`src/rtl/traffic_pkg.sv`:
```
// Shared definitions for the traffic light controller: pedestrian FSM states,
// default timing at 27 MHz and the active-low indicator levels.
package traffic_pkg;

  typedef enum logic [1:0] {
    IDLE    = 2'd0,
    PENDING = 2'd1,
    SERVING = 2'd2,
    LOCKOUT = 2'd3
  } ped_state_t;

  localparam int unsigned DEF_DEBOUNCE_CYCLES = 540000;
  localparam int unsigned DEF_BLINK_HALF      = 13500000;
  localparam int unsigned DEF_COOLDOWN_CYCLES = 135000000;

  localparam logic LED_ON  = 1'b0;
  localparam logic LED_OFF = 1'b1;

endpackage

```
`src/rtl/btn_debounce.sv`:
```
// Two-flop synchroniser, stability-count debouncer and press pulse
// (one cycle, on the debounced 1->0 transition only).
module btn_debounce #(
  parameter int unsigned DEBOUNCE_CYCLES = 540000
) (
  input  logic clk,
  input  logic rst_n,
  input  logic btn_n,
  output logic debounced,
  output logic press
);

  localparam logic [31:0] COUNT_LAST = 32'(DEBOUNCE_CYCLES - 1);

  logic        sync1;
  logic        btn_s;
  logic        debounced_d;
  logic [31:0] count;

  always_ff @(posedge clk or negedge rst_n) begin
    if (!rst_n) begin
      sync1 <= 1'b1;
      btn_s <= 1'b1;
    end else begin
      sync1 <= btn_n;
      btn_s <= sync1;
    end
  end

  // The level only flips after btn_s has disagreed for DEBOUNCE_CYCLES edges in a row.
  always_ff @(posedge clk or negedge rst_n) begin
    if (!rst_n) begin
      debounced <= 1'b1;
      count     <= '0;
    end else if (btn_s == debounced) begin
      count <= '0;
    end else if (count == COUNT_LAST) begin
      debounced <= btn_s;
      count     <= '0;
    end else begin
      count <= count + 32'd1;
    end
  end

  always_ff @(posedge clk or negedge rst_n) begin
    if (!rst_n) begin
      debounced_d <= 1'b1;
      press       <= 1'b0;
    end else begin
      debounced_d <= debounced;
      press       <= debounced_d & ~debounced;
    end
  end

endmodule

```
`src/rtl/ped_request.sv`:
```
// Pedestrian push-button front end: latches a crossing request, holds req until
// the sequencer acks, blinks WAIT while pending and locks out after each walk.
module ped_request
  import traffic_pkg::*;
#(
  parameter int unsigned DEBOUNCE_CYCLES = DEF_DEBOUNCE_CYCLES,
  parameter int unsigned BLINK_HALF      = DEF_BLINK_HALF,
  parameter int unsigned COOLDOWN_CYCLES = DEF_COOLDOWN_CYCLES
) (
  input  logic sys_clk,
  input  logic sys_rst_n,
  input  logic btn_n,
  input  logic ack,
  input  logic walk_active,
  output logic req,
  output logic wait_led_n
);

  localparam logic [31:0] BLINK_LAST = 32'(BLINK_HALF - 1);
  localparam logic [31:0] COOL_LAST  = 32'(COOLDOWN_CYCLES - 1);

  ped_state_t  state;
  logic        press;
  logic        debounced_unused;
  logic        walk_d;
  logic        phase_lit;
  logic [31:0] blink_cnt;
  logic [31:0] cool_cnt;

  btn_debounce #(
    .DEBOUNCE_CYCLES(DEBOUNCE_CYCLES)
  ) u_debounce (
    .clk       (sys_clk),
    .rst_n     (sys_rst_n),
    .btn_n     (btn_n),
    .debounced (debounced_unused),
    .press     (press)
  );

  // wait_led_n is updated alongside state so it is always a clean flop output.
  always_ff @(posedge sys_clk or negedge sys_rst_n) begin
    if (!sys_rst_n) begin
      state      <= IDLE;
      walk_d     <= 1'b0;
      phase_lit  <= 1'b0;
      blink_cnt  <= '0;
      cool_cnt   <= '0;
      wait_led_n <= LED_OFF;
    end else begin
      walk_d <= walk_active;
      case (state)
        IDLE: begin
          if (press) begin
            state      <= PENDING;
            blink_cnt  <= '0;
            phase_lit  <= 1'b1;
            wait_led_n <= LED_ON;
          end
        end
        PENDING: begin
          if (ack) begin
            state      <= SERVING;
            wait_led_n <= LED_OFF;
          end else if (blink_cnt == BLINK_LAST) begin
            blink_cnt  <= '0;
            phase_lit  <= ~phase_lit;
            wait_led_n <= phase_lit ? LED_OFF : LED_ON;
          end else begin
            blink_cnt <= blink_cnt + 32'd1;
          end
        end
        SERVING: begin
          if (walk_d && !walk_active) begin
            state    <= LOCKOUT;
            cool_cnt <= '0;
          end
        end
        LOCKOUT: begin
          if (cool_cnt == COOL_LAST) begin
            state <= IDLE;
          end else begin
            cool_cnt <= cool_cnt + 32'd1;
          end
        end
      endcase
    end
  end

  assign req = (state == PENDING);

endmodule
```
`config.mk`:
```
export PLATFORM = asap7
export DESIGN_NAME = ped_request
export DESIGN_NICKNAME = d
export VERILOG_FILES = /design/src/rtl/traffic_pkg.sv /design/src/rtl/btn_debounce.sv /design/src/rtl/ped_request.sv
export SDC_FILE = /design/constraint.sdc
export NUM_CORES = 1
export LEC_CHECK = 0
export ABC_CLOCK_PERIOD_IN_PS = 290
export BUFFER_PORTS_ARGS = -buffer_cell BUFx3_ASAP7_75t_R
export CAP_MARGIN = 10
export CORE_MARGIN = 2
export CORE_UTILIZATION = 60
export CORNER = BC
export DETAILED_ROUTE_END_ITERATION = 6
export PLACE_DENSITY = 0.79
export SLEW_MARGIN = 20
export SYNTH_ARGS = -nofsm -noshare
export SYNTH_HDL_FRONTEND = slang
export SYNTH_SLANG_ARGS = --single-unit
```
`constraint.sdc`:
```
# times in ps, capacitances in fF
create_clock -name sys_clk -period 290 [get_ports sys_clk]
set_input_delay 43.5 -clock sys_clk [delete_from_list [all_inputs] [get_ports sys_clk]]
set_output_delay 43.5 -clock sys_clk [all_outputs]
set_load 5 [all_outputs]
```
==> results of run 1 <==
Yosys cell counts (all sizes together):
library cell,n
BUF,34
DFFASRHQN,106
OA211,9
NAND3,2
AND2,19
AO32,2
INV,51
AO221,2
AO21,17
NAND2,30
OR5,18
AOI21,11
NOR3,6
OA31,5
AOI22,4
AO211,1
NOR2,32
OA22,2
OR2,29
XNOR2,4
OR3,59
AND4,18
OAI21,28
OR4,44
TIEHI,1
XOR2,8
AO22,1
AO31,4
AND5,5
OAI22,4
OA21,21
AND3,50
flip-flops by register name, indices dropped and copies added, names as in the netlist, 2 cells and up:
register	flops
blink_cnt	32
cool_cnt	32
u_debounce.count	32
state	2
worst max-delay path, stage by stage, from the launching register on:
cell,delay [ps]
DFFASRHQNx1,60
OR5x1,50
OR3x1,45
OR4x1,52
OR3x1,30
AOI22x1,11
cell type report:
type                    instances  area (sq um)  area share (%)
clock buffers                  11          1.33            1.34
inverters                      51          2.23            2.26
flip-flops and latches        106          40.2            40.7
multi-input cells             435          45.4            45.9
clock inverters                 5         0.933           0.944
well taps                      88          2.57            2.60
repair buffers                 18          1.56            1.58
tie cells                     106          4.64            4.69
cell families (layout without fill, tap and decap cells):
kind of cell	count (synthesis)	count (layout)	synth area share [%]
and+or+nand+nor	312	312	32.9
AOI/OAI and AO/OA	111	111	15.0
buffers and inverters	85	85	5.49
DFF	106	106	44.4
xor gates and xnor gates	12	12	2.12
other	1	106	0.0483
cells in the final DEF (no fill, tap or decap), types with 18 or more instances in the layout:
master,netlist,layout
OR2x2,29,29
NAND2x1,30,30
AND4x1,18,18
OR5x1,18,18
DFFASRHQNx1,106,106
OA21x2,21,21
OAI21x1,28,28
OR3x1,57,57
AND3x1,45,45
TIEHIx1,1,106
INVx1,51,51
OR4x1,42,42
NOR2x1,32,32
per-stage QoR:
step	util [%]	std cells	hold slack, ps
global route	68.2	820	4.17
CTS	68.1	819	0.475
floorplan	-	732	17.7
finish	68.2	820	2.94
detailed placement	66.4	799	34.2
global placement	66.4	799	33.9
routing by layer:
metal	track usage, %	up-vias	routed length (um)
M1	-	2351	-
M2	16.7	3615	591
M3	15.9	354	854
M4	2.00	11	135
M5	1.10	0	16
M6	0	0	0
M7	0	-	0
power breakdown:
group	total [mW]	leakage (nW)	switching [mW]	internal (mW)
registers	0.331	11.1	0.00293	0.328
logic	0.0378	34.7	0.0301	0.00759
clock network	0.325	1.47	0.197	0.128
final timing paths:
check                                              to  slack (ps)  depth (start not counted)
min in group sys_clk       u_debounce.sync1$_DFF_PN1_          11                          3
max in group asynchronous    cool_cnt[30]$_DFFE_PN0P_         202                          3
hold reg to reg            u_debounce.btn_s$_DFF_PN1_          30                          1
hold / removal               blink_cnt[1]$_DFFE_PN0P_           3                          2
setup reg to reg             cool_cnt[24]$_DFFE_PN0P_          26                          5
setup / recovery             cool_cnt[24]$_DFFE_PN0P_          26                          5
==> flow_metrics.env, run 1 <==
export IMPL_critPathMaxFanout=12
export IMPL_routed_wl_um=1600
export IMPL_period_share_pct=90.9
export IMPL_syn_area_per_cell_sq_um=0.144
export IMPL_hold_viol=0
export IMPL_leakage_nw=47.3
export IMPL_viasPerCell=7.72
export IMPL_clk_latency_ps=53
export IMPL_die_w_um=16.3
export IMPL_dpl_cell_area_sq_um=96.2
export IMPL_hold_path_class="input port to async pin"
export IMPL_grt_max_degree=46
export IMPL_fmax_mhz=3790
export IMPL_cp_required_ps=328
export IMPL_tightest_slew_ps=137
export IMPL_grt_pass1_vias=5684
export IMPL_finClkSkew_ps=5.42
export IMPL_hold_buffers=4
export IMPL_gr_total_overflow=0
export IMPL_setup_violations=0
export IMPL_grt_pass1_wl_um=2660
export IMPL_power_uw=693
export IMPL_grt_use_total_pct=7.40
export IMPL_worstReg2RegStart="cool_cnt[0]$_DFFE_PN0P_"
export IMPL_core_area_sq_um=145
export IMPL_clk_path_buf_depth=2
export IMPL_arrival_ps=302
export IMPL_wire_per_inst_um=1.95
export IMPL_drt_iter0_drc=157
export IMPL_cts_setup_buffers=0
export IMPL_dpl_hpwl_um=1140
export IMPL_syn_area_sq_um=90.6
export IMPL_ios=7
export IMPL_fillers=750
export IMPL_die_area_sq_um=265
export IMPL_globalplace_congestion=0.548
export IMPL_ys_seq_area_share_pct=44.4
export IMPL_htreeDepth=3
export IMPL_numPortBuffers=6
export IMPL_die_h_um=16.3
export IMPL_worst_slack_ps=26.4
export IMPL_crit_type="register to register"
export IMPL_drv_slew=0
export IMPL_cts_tree="done"
export IMPL_ir_drop_mv=4.08
export IMPL_yosys_warnings=1
export IMPL_max_cap_viol_count=0
export IMPL_num_vias=6331
export IMPL_place_ws_ps=32.0
export IMPL_post_route_drc_count=0
export IMPL_ant_nets=0
export IMPL_end_kind="register"
export IMPL_finalCriticalPeriod_ps=264
export IMPL_syn_inst=627
export IMPL_design_area_sq_um=98.8
export IMPL_cts_buffers=9
export IMPL_cts_clk_slew_worst_paths_ps=23
export IMPL_netlist_area_leader_share_pct=44.4
export IMPL_synth_area_leader_cell="DFFASRHQNx1"
export IMPL_antenna_cells=0
export IMPL_power_density_mw_per_mm2=7020
export IMPL_outcome="finished, final reports clean"
export IMPL_cts_root_buf="BUFx4"
export IMPL_first_pass_iters=4
export IMPL_clock_sinks=106
export IMPL_ys_types=41
export IMPL_rsz0062_at_grt="false"
export IMPL_ctsResizeCount=0
export IMPL_worst_setup_path_start_kind="register"
export IMPL_area_growth_syn_to_layout_pct=9.09
export IMPL_start_util_pct=62.5
export IMPL_synthTopCellsByArea="DFFASRHQNx1 (44%), OR3x1 (5.5%), OR4x1 (4.7%), AND3x1 (4.3%), OAI21x1 (3.6%)"
export IMPL_drive_above_1_share_pct=19.9
export IMPL_slew_headroom_pct=57.1
export IMPL_nets=732
export IMPL_rows=44
export IMPL_fin_setup_tns_ps=0
export IMPL_critPathLaunch="cool_cnt[0]$_DFFE_PN0P_"
export IMPL_ys_ff_latch=106
Note: power is estimated with default switching activity, not from simulation.
==> run 2, diff against run 1 <==
--- a/config.mk
+++ b/config.mk
@@ -11,8 +11,9 @@
 export CORE_MARGIN = 2
 export CORE_UTILIZATION = 60
 export CORNER = BC
+export CTS_CLUSTER_DIAMETER = 30
 export DETAILED_ROUTE_END_ITERATION = 6
-export PLACE_DENSITY = 0.79
+export PLACE_DENSITY_LB_ADDON = 0.25
 export SLEW_MARGIN = 20
 export SYNTH_ARGS = -nofsm -noshare
 export SYNTH_HDL_FRONTEND = slang
==> run 2 against run 1 <==
Net effect: global-route usage about the same; clock skew decreased by 1.6 ps; clock power decreased by 5%; critical path depth unchanged; sequential power about the same; combinational power about the same; register-to-register slack improved by 5 ps; maximum frequency increased by 1.8%; hold slack improved by 2.8 ps; cell count decreased by 0.24%; via count increased by 0.95%; die area unchanged.
==> flow_metrics.env, run 2 (synthesis results as in run 1) <==
export IMPL_die_w_um=16.3
export IMPL_ios=7
export IMPL_mostFrequentLayoutCells="DFFASRHQNx1 (106), TIEHIx1 (106), OR3x1 (57)"
export IMPL_slowest_stage="DFFASRHQNx1"
export IMPL_cts_clk_slew_worst_paths_ps=22
export IMPL_path_cells="OR4x1 -> OR3x1 -> OR3x1 -> OR3x1 -> AOI21x1"
export IMPL_nets=732
export IMPL_outcome="finished, final reports clean"
export IMPL_grt_use_total_pct=7.38
export IMPL_grt_pass1_vias=5656
export IMPL_clock_sinks=106
export IMPL_finalCriticalPeriod_ps=259
export IMPL_ctsResizeCount=0
export IMPL_routed_wl_um=1590
export IMPL_htreeDepth=3
export IMPL_multi_input_area_sq_um=45.4
export IMPL_fin_cells=818
export IMPL_crit_buf_inv=0
export IMPL_cp_top_family="simple AND/OR/NAND/NOR gates"
export IMPL_area_growth_syn_to_layout_pct=8.53
export IMPL_drt_iter0_drc=243
export IMPL_place_ws_ps=38.0
export IMPL_clk_path_buf_depth=2
export IMPL_rsz0062_at_grt="false"
export IMPL_clk_latency_ps=50
export IMPL_finClkSkew_ps=3.80
export IMPL_internal_power_uw=471
export IMPL_grt_max_degree=61
export IMPL_die_h_um=16.3
export IMPL_cts_tree="done"
export IMPL_wire_per_inst_um=1.94
export IMPL_globalplace_congestion=0.560
export IMPL_ant_nets=0
export IMPL_num_vias=6391
export IMPL_power_density_mw_per_mm2=6900
export IMPL_antenna_cells=0
export IMPL_pwr_share_comb_pct=5.6
export IMPL_switching_share_pct=30.5
export IMPL_drv_slew=0
export IMPL_pwr_share_clk_pct=45.6
export IMPL_fmax_mhz=3860
export IMPL_critPathLaunch="u_debounce.count[0]$_DFF_PN0_"
export IMPL_core_area_sq_um=145
export IMPL_cts_root_buf="BUFx4"
export IMPL_power_uw=678
export IMPL_ir_drop_mv=2.34
export IMPL_start_util_pct=62.5
export IMPL_p_seq_share_pct=48.8
export IMPL_crit_type="register to register"
export IMPL_post_route_drc_count=0
export IMPL_worst_slack_ps=30.9
export IMPL_tightest_slew_ps=174
export IMPL_drive_above_1_share_pct=19.7
export IMPL_max_cap_viol_count=0
export IMPL_gr_total_overflow=0
export IMPL_grt_pass1_wl_um=2650
export IMPL_fillers=756
export IMPL_dp_cells=800
export IMPL_fin_setup_tns_ps=0
export IMPL_worstReg2RegStart="u_debounce.count[0]$_DFF_PN0_"
export IMPL_critPathMaxFanout=12
export IMPL_arrival_ps=296
export IMPL_dpl_hpwl_um=1140
export IMPL_cts_buffers=9
export IMPL_hold_path_class="input port to async pin"
export IMPL_period_share_pct=89.3
export IMPL_viasPerCell=7.81
export IMPL_end_kind="register"
export IMPL_p_switching_uw=207
export IMPL_cts_setup_buffers=0
export IMPL_reg_largest_list="blink_cnt x32, cool_cnt x32, u_debounce.count x32"
export IMPL_rows=44
export IMPL_die_area_sq_um=265
export IMPL_slowest_delay_ps=58
export IMPL_setup_violations=0
export IMPL_leakage_nw=47.4
export IMPL_cp_required_ps=327
export IMPL_fin_util_pct=67.8
export IMPL_numPortBuffers=6
export IMPL_slew_headroom_pct=45.5
export IMPL_regArea_sq_um=40.2
export IMPL_worst_setup_path_start_kind="register"
export IMPL_hold_viol=0
export IMPL_first_pass_iters=6
export IMPL_crit_top_cell="OR3x1"
==> run 2: cell types whose count changed in the layout (fill, tap and decap cells not counted) <==
cell / previous run / this run
CKINVDCx6p67: 1 / 0
INVx4: 1 / 0
BUFx8: 1 / 2
INVx3: 1 / 0
CKINVDCx5p33: 1 / 0
BUFx6f: 1 / 2
==> run 2: timing repair <==
action | in CTS | in global routing
setup endpoints to repair | 0 | 0
hold buffers | 3 | 1
hold endpoints to repair | 2 | 1
==> run 2: path summary, 6_finish.rpt <==
path                       cells past startpoint                        endpoint  slack, ps
setup / recovery                               5  u_debounce.count[30]$_DFF_PN0_         31
hold reg to reg                                1      u_debounce.btn_s$_DFF_PN1_         31
setup reg to reg                               5  u_debounce.count[30]$_DFF_PN0_         31
min in group sys_clk                           3      u_debounce.sync1$_DFF_PN1_         13
max in group asynchronous                      1      u_debounce.sync1$_DFF_PN1_        201
hold / removal                                 1        blink_cnt[2]$_DFFE_PN0P_          6
==> run 2: worst register-to-register path: cells and delay by family, from the launching register on <==
| kind | cells | stage delay, ps |
|---|---|---|
| and+or+nand+nor | 4 | 178 |
| DFF | 1 | 58 |
| AOI/OAI and AO/OA | 1 | 10 |
==> run 2: stage by stage <==
| stage | cell area (sq um) | hold slack, ps |
|---|---|---|
| 5_1_grt | 98.3 | 8.49 |
| 6_report | 98.3 | 5.78 |
| 3_5_place_dp | 96.3 | 33.5 |
| 4_1_cts | 98.2 | 1.56 |
| 2_1_floorplan | 95.2 | 17.7 |
| 3_3_place_gp | 96.3 | 33.8 |
==> run 2: layer usage <==
layer	vias to the layer above	track usage, %	routed length, um
M4	24	1.93	163
M3	444	15.4	829
M1	2349	-	-
M7	-	0	0
M2	3574	17.1	573
M5	0	1.33	23
M6	0	0	0
==> run 2: area by class of cell <==
| class | instances | area share (%) |
|---|---|---|
| tie | 106 | 4.72 |
| sequential | 106 | 40.9 |
| clock buffer | 13 | 1.60 |
| clock inverter | 1 | 0.104 |
| tap | 88 | 2.61 |
| timing repair buffer | 18 | 1.66 |
| inverter | 51 | 2.27 |
| multi-input combinational | 435 | 46.2 |
==> run 2: power groups by stage <==
stage               logic, mW  clock network (mW)  registers, mW
floorplan              0.0208                   0          0.342
global placement       0.0357                   0          0.342
detailed placement     0.0360                   0          0.342
CTS                    0.0369               0.314          0.331
global route           0.0409               0.329          0.331
finish                 0.0379               0.309          0.331
==> run 3, diff against run 2 <==
--- a/config.mk
+++ b/config.mk
@@ -7,7 +7,7 @@
 export LEC_CHECK = 0
 export ABC_CLOCK_PERIOD_IN_PS = 290
 export BUFFER_PORTS_ARGS = -buffer_cell BUFx3_ASAP7_75t_R
-export CAP_MARGIN = 10
+export CAP_MARGIN = 20
 export CORE_MARGIN = 2
 export CORE_UTILIZATION = 60
 export CORNER = BC
==> constraint.sdc (replaced) <==
# times in ps, capacitances in fF
create_clock -name sys_clk -period 290 [get_ports sys_clk]
set_input_delay 14.5 -clock sys_clk [delete_from_list [all_inputs] [get_ports sys_clk]]
set_output_delay 14.5 -clock sys_clk [all_outputs]
set_load 5 [all_outputs]
==> run 3 against run 2 <==
Net effect: routed wire length up 0.19%; count of clock-buffer cells in the layout increased by 1; sequential cell count is the same; largest cell class unchanged; highest routed layer unchanged.
==> flow_metrics.env, run 3 (synthesis results as in run 1) <==
export IMPL_hold_buffers=13
export IMPL_drt_iter0_drc=235
export IMPL_cp_required_ps=327
export IMPL_place_ws_ps=36.7
export IMPL_drive_above_1_share_pct=20.7
export IMPL_max_cap_viol_count=0
export IMPL_start_util_pct=62.5
export IMPL_grt_pass1_wl_um=2680
export IMPL_ant_nets=0
export IMPL_nets=739
export IMPL_fin_setup_tns_ps=0
export IMPL_drv_slew=0
export IMPL_rr_worst_depth=5
export IMPL_first_pass_iters=4
export IMPL_critPathMaxFanout=12
export IMPL_fin_cells=827
export IMPL_leakage_nw=47.6
export IMPL_worst_slack_ps=28.0
export IMPL_cts_clk_slew_worst_paths_ps=23
export IMPL_globalplace_congestion=0.560
export IMPL_grt_pass1_vias=5839
export IMPL_clk_latency_ps=50
export IMPL_numPortBuffers=6
export IMPL_post_route_drc_count=0
export IMPL_holdWs_ps=2.49
export IMPL_finClkSkew_ps=4.00
export IMPL_power_density_mw_per_mm2=7060
export IMPL_grt_use_total_pct=7.38
export IMPL_core_area_sq_um=145
export IMPL_period_share_pct=90.3
export IMPL_gr_total_overflow=0
export IMPL_dpl_cell_area_sq_um=96.1
export IMPL_mostFrequentLayoutCells="DFFASRHQNx1 (106), TIEHIx1 (106), OR3x1 (57)"
export IMPL_reg_largest_list="blink_cnt x32, cool_cnt x32, u_debounce.count x32"
export IMPL_wire_per_inst_um=1.93
export IMPL_ios=7
export IMPL_arrival_ps=299
export IMPL_viasPerCell=7.81
export IMPL_end_kind="register"
export IMPL_fmax_mhz=3820
export IMPL_cts_buffers=9
export IMPL_ir_drop_mv=3.13
export IMPL_cts_tree="done"
export IMPL_setup_violations=0
export IMPL_min_path_cells=4
export IMPL_slew_headroom_pct=61.5
export IMPL_finalCriticalPeriod_ps=262
export IMPL_cts_root_buf="BUFx4"
export IMPL_worst_setup_path_start_kind="register"
export IMPL_antenna_cells=0
export IMPL_cts_setup_buffers=0
export IMPL_crit_type="register to register"
export IMPL_hold_path_class="input port to register"
export IMPL_rsz0062_at_grt="false"
export IMPL_outcome="finished, final reports clean"
export IMPL_die_area_sq_um=265
export IMPL_htreeDepth=3
export IMPL_die_w_um=16.3
export IMPL_rows=44
export IMPL_clk_path_buf_depth=2
export IMPL_clock_sinks=106
export IMPL_die_h_um=16.3
export IMPL_dpl_hpwl_um=1140
export IMPL_grt_max_degree=38
export IMPL_routed_wl_um=1590
export IMPL_num_vias=6455
export IMPL_dp_cells=798
export IMPL_design_area_sq_um=99.2
export IMPL_tightest_slew_ps=123
export IMPL_hold_viol=0
export IMPL_area_growth_syn_to_layout_pct=9.46
export IMPL_ctsResizeCount=0
[run 3: final timing paths]
path / from / end / slack (ps)
max reg2reg: u_debounce.count[0]$_DFF_PN0_ / u_debounce.count[30]$_DFF_PN0_ / 28
max: u_debounce.count[0]$_DFF_PN0_ / u_debounce.count[30]$_DFF_PN0_ / 28
min: ack / state[1]$_DFFE_PN0P_ / 2
min in group asynchronous: sys_rst_n / cool_cnt[0]$_DFFE_PN0P_ / 8
max in group asynchronous: sys_rst_n / cool_cnt[29]$_DFFE_PN0P_ / 222
min reg2reg: u_debounce.debounced_d$_DFF_PN1_ / u_debounce.press$_DFF_PN0_ / 31
[run 3: where the power goes]
group / total (mW) / internal (mW) / switching [mW]
clock: 0.330 / 0.150 / 0.179
combinational: 0.0399 / 0.00936 / 0.0305
sequential: 0.331 / 0.328 / 0.00296
[run 3: routing by layer]
| layer | share of wire, % | global-route usage [%] | wire (um) | vias to the layer above |
|---|---|---|---|---|
| M5 | 1.0 | 1.32 | 16 | 0 |
| M1 | - | - | - | 2365 |
| M7 | 0 | 0 | 0 | - |
| M3 | 53 | 16.0 | 846 | 395 |
| M6 | 0 | 0 | 0 | 0 |
| M2 | 36 | 16.6 | 578 | 3685 |
| M4 | 9.5 | 1.72 | 151 | 10 |
[run 3: worst max-delay path, stage by stage, from the launching register on]
cell and delay (ps):
DFFASRHQNx1 59, OR4x1 43, OR3x1 42, OR3x1 55, OR3x1 34, AOI21x1 10
[run 3: cell type report]
type,count,area (sq um)
Clock buffer,14,1.71
Clock inverter,2,0.394
Fill cell,723,45.8
Inverter,51,2.23
Multi-Input combinational cell,435,45.4
Sequential cell,106,40.2
Tap cell,88,2.57
Tie cell,106,4.64
Timing Repair Buffer,25,2.06
[run 3: stage by stage]
| step | utilization [%] | power (mW) |
|---|---|---|
| global route | 68.4 | 0.722 |
| detailed placement | 66.3 | 0.377 |
| floorplan | - | 0.362 |
| global placement | 66.3 | 0.377 |
| finish | 68.4 | 0.700 |
| CTS | 68.4 | 0.703 |
